==> config.mk <==
export PLATFORM = asap7
export DESIGN_NAME = bit_unstuffer
export DESIGN_NICKNAME = d
export VERILOG_FILES = /design/src/rtl/bit_unstuffer_pkg.sv /design/src/rtl/bit_unstuffer_fsm.sv /design/src/rtl/bit_unstuffer.sv
export SDC_FILE = /design/constraint.sdc
export NUM_CORES = 1
export LEC_CHECK = 0
export ABC_AREA = 1
export BUFFER_PORTS_ARGS = -buffer_cell BUFx2_ASAP7_75t_R
export CAP_MARGIN = 30
export CORE_AREA = 1 1 7.1 7.3
export CORNER = TC
export DETAILED_ROUTE_END_ITERATION = 7
export DIE_AREA = 0 0 8.1 8.3
export PLACE_DENSITY_LB_ADDON = 0.1
export SLEW_MARGIN = 5
export SYNTH_ARGS = -nofsm -noshare
export SYNTH_HDL_FRONTEND = slang
export SYNTH_SLANG_ARGS = --single-unit
==> constraint.sdc <==
# times in ps, capacitances in fF
create_clock -name clock -period 547 [get_ports clock]
set_clock_uncertainty 5 [all_clocks]
set_input_delay 164.1 -clock clock [delete_from_list [all_inputs] [get_ports clock]]
set_output_delay 164.1 -clock clock [all_outputs]
set_load 2 [all_outputs]
==> src/rtl/bit_unstuffer_pkg.sv <==
// ---------------------------------------------------------------------------
// bit_unstuffer_pkg
// Shared USB bit-level definitions for the transmit-side stuffer and the
// receive-side unstuffer: state enums and default packet-framing constants.
// No ports (package).
// ---------------------------------------------------------------------------
package bit_unstuffer_pkg;

    // Default framing: an 8-bit PID leads every packet, and six consecutive
    // ones are always followed by one inserted zero on the wire.
    localparam int DEF_PID_BITS = 8;
    localparam int DEF_MAX_ONES = 6;

    // Encoder side: idle, sending payload, inserting a stuff zero.
    typedef enum logic [1:0] {
        ENC_IDLE,
        ENC_SEND,
        ENC_INSERT
    } stuff_state_t;

    // Decoder side: the PID is passed through untouched except that its last
    // bit seeds the ones run; after that, runs are tracked and stuff bits
    // are removed or flagged.
    typedef enum logic [2:0] {
        IDLE,
        PASS_PID,
        COUNT_ONES,
        DROP_STUFF,
        ERROR
    } unstuff_state_t;

endpackage

==> src/rtl/bit_unstuffer_fsm.sv <==
// ---------------------------------------------------------------------------
// bit_unstuffer_fsm
// Control half of the receive-side bit unstuffer. Holds the state register
// and decodes, for each incoming bit, whether it is forwarded, dropped or
// flagged, and how the PID-bit and ones-run counters must move.
// Ports:
//   clock, reset_n        : clock, synchronous active-low reset
//   in_valid, in_bit      : received bit stream
//   ones_cnt, bit_cnt     : current counter values from the datapath
//   fwd                   : forward in_bit as a payload bit
//   err, done             : stuff violation / clean end of packet
//   ones_inc/clr/load     : ones-run counter controls (load takes in_bit)
//   bit_inc, bit_clr      : PID bit counter controls
//   receiving             : state is not IDLE
// ---------------------------------------------------------------------------
module bit_unstuffer_fsm
    import bit_unstuffer_pkg::*;
#(
    parameter int PID_BITS = DEF_PID_BITS,
    parameter int MAX_ONES = DEF_MAX_ONES,
    localparam int OW = $clog2(MAX_ONES + 1),
    localparam int BW = $clog2(PID_BITS + 1)
) (
    input  logic          clock,
    input  logic          reset_n,
    input  logic          in_valid,
    input  logic          in_bit,
    input  logic [OW-1:0] ones_cnt,
    input  logic [BW-1:0] bit_cnt,
    output logic          fwd,
    output logic          err,
    output logic          done,
    output logic          ones_inc,
    output logic          ones_clr,
    output logic          ones_load,
    output logic          bit_inc,
    output logic          bit_clr,
    output logic          receiving
);

    localparam logic [BW-1:0] PID_LAST  = BW'(PID_BITS - 1);
    localparam logic [OW-1:0] ONES_LAST = OW'(MAX_ONES - 1);

    unstuff_state_t state, next_state;

    // State register; reset always lands in IDLE so a packet cut short by
    // reset is simply abandoned.
    always_ff @(posedge clock) begin
        if (!reset_n) begin
            state <= IDLE;
        end else begin
            state <= next_state;
        end
    end

    // Next-state and control decode. Every return to IDLE clears both
    // counters so the next packet starts from PID bit 0 with no ones run.
    always_comb begin
        next_state = state;
        fwd        = 1'b0;
        err        = 1'b0;
        done       = 1'b0;
        ones_inc   = 1'b0;
        ones_clr   = 1'b0;
        ones_load  = 1'b0;
        bit_inc    = 1'b0;
        bit_clr    = 1'b0;
        case (state)
            IDLE: begin
                if (in_valid) begin
                    fwd        = 1'b1;
                    bit_inc    = 1'b1;
                    next_state = PASS_PID;
                end
            end
            PASS_PID: begin
                if (!in_valid) begin
                    done       = 1'b1;
                    ones_clr   = 1'b1;
                    bit_clr    = 1'b1;
                    next_state = IDLE;
                end else begin
                    fwd     = 1'b1;
                    bit_inc = 1'b1;
                    // Only the final PID bit is allowed to start a ones run.
                    if (bit_cnt == PID_LAST) begin
                        ones_load  = 1'b1;
                        next_state = COUNT_ONES;
                    end
                end
            end
            COUNT_ONES: begin
                if (!in_valid) begin
                    done       = 1'b1;
                    ones_clr   = 1'b1;
                    bit_clr    = 1'b1;
                    next_state = IDLE;
                end else begin
                    fwd = 1'b1;
                    if (in_bit) begin
                        ones_inc = 1'b1;
                        if (ones_cnt == ONES_LAST) begin
                            next_state = DROP_STUFF;
                        end
                    end else begin
                        ones_clr = 1'b1;
                    end
                end
            end
            DROP_STUFF: begin
                if (!in_valid) begin
                    // A packet ending where a stuff bit was due is still clean.
                    done       = 1'b1;
                    ones_clr   = 1'b1;
                    bit_clr    = 1'b1;
                    next_state = IDLE;
                end else if (in_bit) begin
                    err        = 1'b1;
                    next_state = ERROR;
                end else begin
                    ones_clr   = 1'b1;
                    next_state = COUNT_ONES;
                end
            end
            ERROR: begin
                if (!in_valid) begin
                    ones_clr   = 1'b1;
                    bit_clr    = 1'b1;
                    next_state = IDLE;
                end
            end
            default: begin
                next_state = IDLE;
            end
        endcase
    end

    assign receiving = (state != IDLE);

endmodule

==> src/rtl/bit_unstuffer.sv <==
// ---------------------------------------------------------------------------
// bit_unstuffer
// Receive-side USB bit unstuffer. Passes the PID through, tracks runs of
// ones in the rest of the packet, removes the zero inserted after each run
// of MAX_ONES ones and flags a one in that slot as a stuff error. All data
// outputs are registered: one cycle from input sample to output.
// Ports:
//   clock, reset_n  : clock, synchronous active-low reset
//   in_valid,in_bit : decoded bit stream, in_valid low ends the packet
//   out_bit         : unstuffed bit (0 when out_valid is 0)
//   out_valid       : out_bit carries a payload bit
//   stuff_err       : one-cycle pulse on a stuff violation
//   bu_receiving    : packet in progress
//   bu_done         : one-cycle pulse after a packet ends cleanly
// ---------------------------------------------------------------------------
module bit_unstuffer
    import bit_unstuffer_pkg::*;
#(
    parameter int PID_BITS = DEF_PID_BITS,
    parameter int MAX_ONES = DEF_MAX_ONES
) (
    input  logic clock,
    input  logic reset_n,
    input  logic in_valid,
    input  logic in_bit,
    output logic out_bit,
    output logic out_valid,
    output logic stuff_err,
    output logic bu_receiving,
    output logic bu_done
);

    localparam int OW = $clog2(MAX_ONES + 1);
    localparam int BW = $clog2(PID_BITS + 1);

    logic [OW-1:0] ones_cnt;
    logic [BW-1:0] bit_cnt;
    logic fwd, err, done;
    logic ones_inc, ones_clr, ones_load;
    logic bit_inc, bit_clr;

    bit_unstuffer_fsm #(
        .PID_BITS(PID_BITS),
        .MAX_ONES(MAX_ONES)
    ) u_fsm (
        .clock    (clock),
        .reset_n  (reset_n),
        .in_valid (in_valid),
        .in_bit   (in_bit),
        .ones_cnt (ones_cnt),
        .bit_cnt  (bit_cnt),
        .fwd      (fwd),
        .err      (err),
        .done     (done),
        .ones_inc (ones_inc),
        .ones_clr (ones_clr),
        .ones_load(ones_load),
        .bit_inc  (bit_inc),
        .bit_clr  (bit_clr),
        .receiving(bu_receiving)
    );

    // Ones-run counter. Load seeds the run from the last PID bit; clear wins
    // so a stuffed zero or end of packet always restarts the run at 0.
    always_ff @(posedge clock) begin
        if (!reset_n) begin
            ones_cnt <= '0;
        end else if (ones_clr) begin
            ones_cnt <= '0;
        end else if (ones_load) begin
            ones_cnt <= OW'(in_bit);
        end else if (ones_inc) begin
            ones_cnt <= ones_cnt + 1'b1;
        end
    end

    // PID bit counter. It stops advancing once the PID is past, so it
    // cannot wrap however long the payload is.
    always_ff @(posedge clock) begin
        if (!reset_n) begin
            bit_cnt <= '0;
        end else if (bit_clr) begin
            bit_cnt <= '0;
        end else if (bit_inc) begin
            bit_cnt <= bit_cnt + 1'b1;
        end
    end

    // Output registers. out_bit is gated by the forward decision so it reads
    // 0 on every cycle that carries no payload.
    always_ff @(posedge clock) begin
        if (!reset_n) begin
            out_bit   <= 1'b0;
            out_valid <= 1'b0;
            stuff_err <= 1'b0;
            bu_done   <= 1'b0;
        end else begin
            out_bit   <= fwd & in_bit;
            out_valid <= fwd;
            stuff_err <= err;
            bu_done   <= done;
        end
    end

endmodule
; After elaboration in Yosys (flattened, before gate mapping)
; Cells that the tools add are included.
[classes]
n_bitwise = 2
n_mux = 26
mul = 0
div = 0
reduce_logical = 15
n_lt_le_gt_ge = 0
add_sub_neg = 2
eq_ne = 11
n_shift = 0
[op_table]
columns = cell, n
row1 = $mux W3, 9
row2 = $mux W1, 15
row3 = $pmux W3 S5, 1
row4 = $reduce_or A2 Y1, 5
row5 = $reduce_or A3 Y1, 3
row6 = $eq A3 B2 Y1 const B, 2
row7 = $eq A3 B3 Y1 const B, 2
row8 = $ne A3 B2 Y1 const B, 2
row9 = $reduce_and A5 Y1, 1
row10 = $add A4 B1 Y4 const B, 1
row11 = $eq A4 B3 Y1 const B, 1
row12 = $ne A2 B2 Y1 const B, 2
row13 = $reduce_and A2 Y1, 2
row14 = $reduce_or A4 Y1, 1
row15 = $add A3 B1 Y3 const B, 1
row16 = $eq A3 B1 Y1 const B, 1
row17 = $logic_not A3 Y1, 1
row18 = $ne A3 B3 Y1 const B, 1
row19 = $reduce_bool A3 Y1, 1
row20 = $pmux W1 S2, 1
row21 = $reduce_bool A2 Y1, 1
row22 = $and A1 B1 Y1, 1
row23 = $not A1 Y1, 1
[totals]
regBits = 14
ramBits = 0
out_inout_bits = 5
mem_bits_ro = 0
inputBits = 4
elab_cells = 64
mem_count = 0
latch_bits = 0

; Longest topological paths before layout
; Gate-level depths: netlist of the first run.
[logic_depth]
depth_word = 5
mapped_depth = 8

; Hierarchy
; A second synthesis of the first run with hierarchy kept.
[hier_totals]
hier_cells = 122
area_unflattened_um2 = 14.609
[by_module_without_submodules]
columns = module, cells_per_inst, area_per_inst_um2, n_inst, seq_area_each_um2
row1 = bit_unstuffer_fsm, 65, 7.348, 1, 0.875
row2 = bit_unstuffer, 57, 7.261, 1, 3.208

; Worst setup path after synthesis of the first run
; Ideal clock, no wire load.
[synth_timing]
kind = input-to-reg
startpoint = input port in_valid
endpoint = register u_fsm.state[0]
setup_slack_ps = 219.6
arrival_ps = 302.0
setup_ps = 20.4
n_path_buf = 1
required_time_ps = 521.6
cell_stages = 8
cell_sequence = BUFx6f NAND2x2 NOR2x2 NAND2x2 OAI21x1 INVx2 AOI21x1 NOR2x2
[synth_via]
elab_chain_cells = 2
elab_cells_between_ends = 10
classes_between = eq/ne: 5 / mux: 4 / reduce/logical: 1
[synth_lines]
columns = element, line
row1 = from (decl), bit_unstuffer.sv:24  ; input logic in_valid,
row2 = "$ne A3 B2 Y1 (no source line), or another cell as far along", --
row3 = $reduce_and A5 Y1 (no source line) / $pmux W3 S5 (equally long branches), --
row4 = to (signal assigned), bit_unstuffer_fsm.sv:52  ; state <= next_state;
row5 = to (decl), bit_unstuffer_fsm.sv:44  ; unstuff_state_t state, next_state;
; Several ways; a longest one is shown, not always the timed one.
; A chain may end at the register's enable or synchronous reset.

; Worst setup path after layout of the first run
[layout_timing]
startpoint = register u_fsm.state[0]
endpoint = output port bu_receiving
[layout_via]
elab_chain_cells = 1
[layout_lines]
columns = element, line
row1 = $reduce_bool A3 Y1, bit_unstuffer_fsm.sv:138  ; assign receiving = (state != IDLE);
row2 = to (decl), bit_unstuffer.sv:29  ; output logic bu_receiving,
; Every way passes these cells.

==> flow_summary.json, run 1 <==
{
  "worstPathRequired_ps": 378,
  "die_area_um2": 67.2,
  "critPathBufInv": 2,
  "cts_setup_buffers": 0,
  "cts_hold_buf": 0,
  "r2r_cells": 7,
  "crit_fanout": 4,
  "hold_depth": 2,
  "yosys.area_share.adder_pct": 0,
  "ys_seq_area_share_pct": 32.9,
  "post_cts_resized": 0,
  "leakagePower_uw": 0.0112,
  "grt_pass1_vias": 821,
  "cts_root_buf": "BUFx2",
  "grt_pass1_wl_um": 346,
  "core_area_um2": 37.6,
  "final-max-slew-violation-count": 0,
  "die_h_um": 8.30,
  "max_freq_mhz": 2590,
  "track_usage_pct": 4.20,
  "ios": 9,
  "grt_overflow_total": 0,
  "syn_to_final_growth_pct": 16.1,
  "report.final.setup_viol": 0,
  "synth-simple-area-share_pct": 39.5,
  "relSlewSlack_pct": 76.6,
  "hold_viol": 0,
  "hpwl_um": 161,
  "end_kind": "output port",
  "rrSetupSlack_ps": 301,
  "port_buffers": 8,
  "crit_family": "flip-flops",
  "grt_max_degree": 8,
  "final_antenna_net_count": 0,
  "clk_latency_ps": 42,
  "slowest_stage": "DFFHQNx1",
  "initialDrtViolationCount": 13,
  "synth_cell_types": 24,
  "antenna_cells": 0,
  "synth_cells": 103,
  "period_needed_ps": 386,
  "clockBufferDepth": 2,
  "worst_pin_slew_ps": 74.9,
  "slowest_delay_ps": 70,
  "synth_xor_area_share_pct": 2.59,
  "finalCritPeriodShare_pct": 70.6,
  "synth_area_um2": 12.4,
  "dp_slack_ps": 193,
  "synth_comb_area_leader": "simple AND/OR/NAND/NOR gates",
  "path_cells": "NAND2x1 > INVx1 > NAND2x1 > BUFx2",
  "ys.warnings.count": 1,
  "r2r-end": "ones_cnt[0]",
  "final_layout_size_suffix_gt1_share_pct": 26.5,
  "wl_per_cell_um": 1.19,
  "yosys_register_bits": 14,
  "syn_avg_cell_area_um2": 0.120,
  "synth_nets": 107,
  "drv_cap": 0,
  "vias": 777,
  "r2r_start": "u_fsm.state[2]",
  "status": "complete, no violations",
  "drt-total-wl_um": 189,
  "initial_core_util_pct": 33.0,
  "viasPerCell": 4.89,
  "clock-sinks": 14,
  "final_cell_mix": "INVx1, DFFHQNx1, NAND2x1, NOR2x1, BUFx2",
  "firstDrtPassIters": 2,
  "holdPathEnd": "bit_cnt[2]",
  "drt-m2-wl_um": 73,
  "core.rowCount": 23,
  "irDropWorstVdd_uv": 859,
  "cts_made_buffers": 3,
  "synth_top_area_cell": "DFFHQNx1",
  "min_from": "bit_cnt[2]",
  "crit_top_cell": "NAND2x1",
  "hold_path.class": "reg2reg",
  "yosys.area.top_type_share_pct": 32.9,
  "nets": 119,
  "m3_length_um": 95,
  "fin_ws_ps": 161,
  "drc": 0,
  "worstPathArrival_ps": 217,
  "finalSetupTns_ps": 0,
  "clk_pin_slew_ps": 25,
  "cts_tree": "done",
  "critPathKind": "reg2out",
  "worstSetupStartpointType": "register",
  "rsz0062_at_grt": "no",
  "dieWidth_um": 8.10,
  "synth_area_leaders": "DFFHQNx1, NAND2x1, NOR2x1",
  "routabilityCongestion": 0.460,
  "htree_num_levels": 1,
  "final_common_cell": "INVx1",
  "p_per_area_nw_per_um2": 4670,
  "wl_m4_um": 9,
  "synth_compound_area_share_pct": 15.8
}
[registers in the layout, indices dropped and copies added (netlist names)]
| signal | count |
|---|---|
| bit_cnt | 4 |
| bu_done | 1 |
| ones_cnt | 3 |
| out_bit | 1 |
| out_valid | 1 |
| stuff_err | 1 |
| u_fsm.state | 3 |
[layout make-up]
cell class | instances | area (um2)
Tap cell | 46 | 1.34
Timing Repair Buffer | 8 | 0.583
Sequential cell | 14 | 4.08
Inverter | 21 | 0.991
Fill cell | 207 | 23.2
Multi-Input combinational cell | 67 | 7.17
Clock buffer | 3 | 0.219
[how the worst max path moves through the flow]
stage	from	to	slack, ps	cells past startpoint
6_report	u_fsm.state[0]	bu_receiving	161	4
3_3_place_gp	in_valid	u_fsm.state[0]	195	8
2_1_floorplan	in_valid	u_fsm.state[0]	220	8
5_1_grt	u_fsm.state[0]	bu_receiving	150	4
4_1_cts	u_fsm.state[0]	bu_receiving	160	4
3_5_place_dp	in_valid	u_fsm.state[0]	193	8
[Yosys cell counts (all sizes together)]
library cell	instances
INV	21
OR3	3
NAND2	16
AND2	2
XNOR2	1
NAND3	2
AOI21	8
AO21	2
NOR2	18
AOI211	1
DFFHQN	14
XOR2	1
AND4	1
AND3	4
OR4	1
OR2	1
OA21	2
BUF	1
OAI21	4
[cell families (layout without fill, tap and decap cells)]
| kind of cell | after synthesis | in the layout |
|---|---|---|
| buffers and inverters | 22 | 32 |
| XOR/XNOR | 2 | 2 |
| flip-flops | 14 | 14 |
| AO/OA/AOI/OAI | 17 | 17 |
| AND/OR/NAND/NOR | 48 | 48 |
[tightest hold or removal path: stages, from the launching register on]
cell      delay, ps
DFFHQNx1         59
NAND2x1          11
AND3x1           16
[per-layer routing]
layer  vias up  global-route usage, %  part of all wire (%)
M4           8                   1.46                   4.8
M3          19                   8.61                    50
M1         338                      -                     -
M5           0                   2.56                   5.3
M7           -                      0                     0
M6           0                      0                     0
M2         412                   7.99                    39
[per-stage QoR]
stage	cells	cell area, um2	total power (uW)	hold WS [ps]	util [%]
after floorplan	103	12.4	50.6	61.7	-
after global placement	156	14.2	53.6	65.3	37.7
after detailed placement	156	14.2	53.6	66.2	37.7
after CTS	159	14.4	67.8	65.9	38.3
after global routing	159	14.4	70.4	66.8	38.3
final	159	14.4	67.2	65.0	38.3
[power by group]
group	leakage, uW	internal [uW]	switching [uW]	total, uW
sequential	0.00310	32.5	1.66	34.1
clock	0.000205	5.70	9.43	15.1
combinational	0.00789	5.98	11.9	17.9
total	0.0112	44.1	23.0	67.2
(Power assumes the default switching activity.)
==> inputs of run 2 (changes only) <==
==> constraint.sdc (replaced) <==
# times in ps, capacitances in fF
create_clock -name clock -period 370 [get_ports clock]
set_clock_uncertainty 5 [all_clocks]
set_input_delay 111 -clock clock [delete_from_list [all_inputs] [get_ports clock]]
set_output_delay 111 -clock clock [all_outputs]
set_load 2 [all_outputs]
==> run 2 against run 1 <==
  * Worst hold slack better by 0.089 ps
  * First-iteration DRC count down 23%
  * Power up 48%
  * Critical path depth unchanged
  * Flip-flop and latch count unchanged
  * Via count down 3.2%
  * Sequential power up 48%
  * Die area unchanged
  * Clock power up 47%
  * Non-clock buffer count unchanged
  * Worst setup slack worse by 130 ps
  * Largest power group unchanged
  * Highest routed layer unchanged
==> flow_summary.json, run 2 (same netlist as run 1, synthesis figures left out) <==
{
  "clk_pin_slew_ps": 26,
  "leakagePower_uw": 0.0112,
  "grt_max_degree": 8,
  "hpwl_um": 161,
  "antenna_cells": 0,
  "final_common_cell": "INVx1",
  "path_cells": "NAND2x1 > INVx1 > NAND2x1 > BUFx2",
  "slowest_delay_ps": 71,
  "clk_latency_ps": 43,
  "relSlewSlack_pct": 76.7,
  "grt_overflow_total": 0,
  "max_freq_mhz": 2980,
  "worst_pin_slew_ps": 74.4,
  "p_per_area_nw_per_um2": 6900,
  "irDropWorstVdd_uv": 1290,
  "firstDrtPassIters": 2,
  "syn_to_final_growth_pct": 16.1,
  "drt-m2-wl_um": 74,
  "core_area_um2": 37.6,
  "period_needed_ps": 335,
  "m3_length_um": 95,
  "switching_power_uw": 34.0,
  "vias": 752,
  "switching_share_pct": 34.3,
  "nets": 119,
  "post_cts_resized": 0,
  "share_comb_of_total_power_pct": 26.8,
  "crit_top_cell": "NAND2x1",
  "die_h_um": 8.30,
  "stdcell_area_um2": 14.4,
  "cell_internal_pwr_uw": 65.3,
  "wl_per_cell_um": 1.19,
  "final_cell_mix": "INVx1, DFFHQNx1, NAND2x1, NOR2x1, BUFx2",
  "report.final.setup_viol": 0,
  "end_kind": "output port",
  "final_layout_size_suffix_gt1_share_pct": 26.5,
  "final_util_pct": 38.3,
  "clock-sinks": 14,
  "track_usage_pct": 4.14,
  "rsz0062_at_grt": "no",
  "final-max-slew-violation-count": 0,
  "cts_hold_buf": 0,
  "drt-total-wl_um": 190,
  "core.rowCount": 23,
  "largest_register": "bit_cnt",
  "critPathKind": "reg2out",
  "clockPowerShare_pct": 22.4,
  "place_inst": 156,
  "finalSetupTns_ps": 0,
  "worstPathArrival_ps": 219,
  "post_dp_cell_area_um2": 14.2,
  "viasPerCell": 4.73,
  "dieWidth_um": 8.10,
  "routabilityCongestion": 0.460,
  "layout.cells.non_filler": 159,
  "status": "complete, no violations",
  "slowest_stage": "DFFHQNx1",
  "worstPathRequired_ps": 254,
  "drv_cap": 0,
  "cts_setup_buffers": 0,
  "crit_fanout": 4,
  "cts_made_buffers": 3,
  "total_power_uw": 99.3,
  "initial_core_util_pct": 33.0,
  "cts_root_buf": "BUFx2",
  "worstSetupStartpointType": "register",
  "cts_tree": "done",
  "die_area_um2": 67.2,
  "ios": 9,
  "hold_path.class": "reg2reg",
  "grt_pass1_wl_um": 341,
  "p_seq_share_pct": 50.9,
  "wl_m4_um": 9,
  "drc": 0,
  "port_buffers": 8,
  "final_antenna_net_count": 0,
  "top_regs": "bit_cnt x4, ones_cnt x3, u_fsm.state x3",
  "hold_viol": 0,
  "finalCritPeriodShare_pct": 90.6,
  "critPathBufInv": 2,
  "htree_num_levels": 1,
  "clockBufferDepth": 2,
  "crit_family": "flip-flops",
  "largest_reg_flops": 4,
  "initialDrtViolationCount": 10,
  "grt_pass1_vias": 816
}
[run 2: worst paths after layout]
path / start / to / slack (ps) / cells after the start
hold reg to reg: bit_cnt[2] / bit_cnt[2] / 65 / 2
hold / removal: bit_cnt[2] / bit_cnt[2] / 65 / 2
setup reg to reg: u_fsm.state[2] / ones_cnt[0] / 123 / 7
setup / recovery: u_fsm.state[0] / bu_receiving / 35 / 4
[run 2: final cells by class]
cell class,instances,area [um2]
fill,203,23.2
multi-input combinational,67,7.17
sequential,14,4.08
timing repair buffer,8,0.583
clock buffer,3,0.219
tap,46,1.34
inverter,21,0.991
[run 2: layer usage]
layer	share of wire (%)	vias to the layer above	global-route usage [%]
M3	50	20	8.70
M5	5.3	0	2.30
M4	4.7	9	1.46
M7	0	-	0
M2	39	385	7.82
M6	0	0	0
M1	-	338	-
[run 2: power groups by stage]
| stage | logic, uW | clock network, uW | registers, uW |
|---|---|---|---|
| after CTS | 26.9 | 22.8 | 50.5 |
| after floorplan | 22.8 | 0 | 52.0 |
| after detailed placement | 26.8 | 0 | 52.4 |
| after global routing | 28.3 | 24.4 | 50.7 |
| after global placement | 26.8 | 0 | 52.4 |
| final | 26.6 | 22.2 | 50.5 |
[run 2: per-stage QoR]
| stage | worst slack, ps | hold WS, ps |
|---|---|---|
| 2_1_floorplan | 95.7 | 61.7 |
| 3_3_place_gp | 71.1 | 65.3 |
| 3_5_place_dp | 69.0 | 66.2 |
| 4_1_cts | 35.6 | 65.9 |
| 5_1_grt | 26.2 | 66.8 |
| 6_report | 34.8 | 65.1 |
[run 2: worst min-delay path: cells and delay by family (launching register included)]
kind             cells  cell delay, ps
flip-flops           1              59
AND/OR/NAND/NOR      2              27
==> inputs of run 3 (changes only) <==
--- a/config.mk
+++ b/config.mk
@@ -8,10 +8,10 @@
 export ABC_AREA = 1
 export BUFFER_PORTS_ARGS = -buffer_cell BUFx2_ASAP7_75t_R
 export CAP_MARGIN = 30
-export CORE_AREA = 1 1 7.1 7.3
+export CORE_AREA = 1 1 6.9 7.1
 export CORNER = TC
 export DETAILED_ROUTE_END_ITERATION = 7
-export DIE_AREA = 0 0 8.1 8.3
+export DIE_AREA = 0 0 7.9 8.1
 export PLACE_DENSITY_LB_ADDON = 0.1
 export SLEW_MARGIN = 5
 export SYNTH_ARGS = -nofsm -noshare
==> run 3 against run 2 <==
  * Design area rose by 0.41%
  * Combinational power about the same
  * Sequential share of layout area shrank 0.11 points
  * Via count grew 0.27%
  * Fmax up 0.13%
  * Highest routed layer unchanged
==> flow_summary.json, run 3 (same netlist as run 1, synthesis figures left out) <==
{
  "clock-sinks": 14,
  "wl_per_cell_um": 1.14,
  "grt_pass1_wl_um": 325,
  "dieWidth_um": 7.90,
  "routabilityCongestion": 0.465,
  "htree_num_levels": 1,
  "drv_cap": 0,
  "cts_tree": "done",
  "max_freq_mhz": 2990,
  "crit_fanout": 4,
  "vias": 754,
  "final_antenna_net_count": 0,
  "leakagePower_uw": 0.0113,
  "switching_share_pct": 33.5,
  "initialDrtViolationCount": 4,
  "final_layout_size_suffix_gt1_share_pct": 27.2,
  "dp_slack_ps": 70.4,
  "grt_max_degree": 9,
  "grt_overflow_total": 0,
  "top_regs": "bit_cnt x4, ones_cnt x3, u_fsm.state x3",
  "final_cell_mix": "INVx1, DFFHQNx1, NAND2x1, NOR2x1, BUFx2",
  "p_seq_share_pct": 47.9,
  "viasPerCell": 4.77,
  "hold_depth": 2,
  "firstDrtPassIters": 2,
  "report.final.setup_viol": 0,
  "worstPathArrival_ps": 219,
  "m3_length_um": 82,
  "irDropWorstVdd_uv": 2700,
  "drt-total-wl_um": 180,
  "r2r-end": "ones_cnt[2]",
  "track_usage_pct": 4.18,
  "status": "complete, no violations",
  "r2r_cells": 7,
  "critPathKind": "reg2out",
  "clk_pin_slew_ps": 27,
  "cts_setup_buffers": 0,
  "die_area_um2": 64.0,
  "hold_path.class": "reg2reg",
  "finalSetupTns_ps": 0,
  "cts_hold_buf": 0,
  "hpwl_um": 154,
  "end_kind": "output port",
  "cts_root_buf": "BUFx2",
  "min_from": "bit_cnt[2]",
  "final-max-slew-violation-count": 0,
  "ios": 9,
  "finalCritPeriodShare_pct": 90.5,
  "rsz0062_at_grt": "no",
  "switching_power_uw": 35.4,
  "core_area_um2": 34.6,
  "nets": 119,
  "fin_ws_ps": 35.2,
  "period_needed_ps": 335,
  "hold_viol": 0,
  "final_common_cell": "INVx1",
  "largest_register": "bit_cnt",
  "holdPathEnd": "bit_cnt[2]",
  "clockPowerShare_pct": 27.1,
  "worstPathRequired_ps": 254,
  "r2r_start": "u_fsm.state[2]",
  "clk_latency_ps": 43,
  "p_per_area_nw_per_um2": 7300,
  "clockBufferDepth": 2,
  "port_buffers": 8,
  "critical_path.startpoint": "u_fsm.state[0]",
  "largest_reg_flops": 4,
  "cts_made_buffers": 3,
  "relSlewSlack_pct": 78.3,
  "grt_pass1_vias": 755,
  "syn_to_final_growth_pct": 16.6,
  "antenna_cells": 0,
  "drc": 0,
  "rrSetupSlack_ps": 129,
  "share_comb_of_total_power_pct": 25.1,
  "drt-m2-wl_um": 82,
  "wl_m4_um": 8,
  "die_h_um": 8.10,
  "core.rowCount": 22,
  "cell_internal_pwr_uw": 70.1,
  "post_cts_resized": 0,
  "worstSetupStartpointType": "register",
  "initial_core_util_pct": 35.8,
  "worst_pin_slew_ps": 69.3
}
run 3: cell types whose count changed in the layout (fill, tap and decap cells not counted):
cell    before  now
BUFx4f       0    1
run 3: metrics by stage:
stage	cell area [um2]	hold WS [ps]	total power, uW	util, %	std cells
global route	14.4	67.4	110	41.7	158
global placement	14.1	65.2	79.1	40.7	154
detailed placement	14.1	65.3	79.1	40.7	154
CTS	14.4	65.5	107	41.7	158
finish	14.4	65.2	105	41.7	158
floorplan	12.4	61.7	74.8	-	103
run 3: worst max-delay path, cell delays in order (launching register included):
cell,delay (ps)
DFFHQNx1,72
NAND2x1,35
INVx1,21
NAND2x1,19
BUFx2,27
run 3: how the worst max path moves through the flow:
stage                                 to  cells after the start
after floorplan           u_fsm.state[0]                      8
after global placement    u_fsm.state[0]                      8
after detailed placement  u_fsm.state[0]                      8
after CTS                   bu_receiving                      4
after global routing        bu_receiving                      4
final                       bu_receiving                      4
run 3: layer usage:
layer | share of wire, % | up-vias | global-route usage [%]
M7 | 0 | - | 0
M6 | 0 | 0 | 0
M5 | 3.9 | 0 | 2.24
M4 | 4.4 | 8 | 1.48
M3 | 46 | 16 | 7.17
M2 | 46 | 391 | 9.90
M1 | - | 339 | -
run 3: power groups by stage:
stage / clock network [uW] / logic (uW) / registers (uW)
global placement: 0 / 26.7 / 52.5
CTS: 29.4 / 26.7 / 50.5
floorplan: 0 / 22.8 / 52.0
finish: 28.5 / 26.4 / 50.5
global route: 30.8 / 28.2 / 50.6
detailed placement: 0 / 26.7 / 52.3
run 3: area by class of cell:
| type | instances | area, um2 |
|---|---|---|
| Clock buffer | 4 | 0.335 |
| Sequential cell | 14 | 4.08 |
| Multi-Input combinational cell | 67 | 7.17 |
| Timing Repair Buffer | 8 | 0.583 |
| Tap cell | 44 | 1.28 |
| Fill cell | 189 | 20.2 |
| Inverter | 21 | 0.991 |
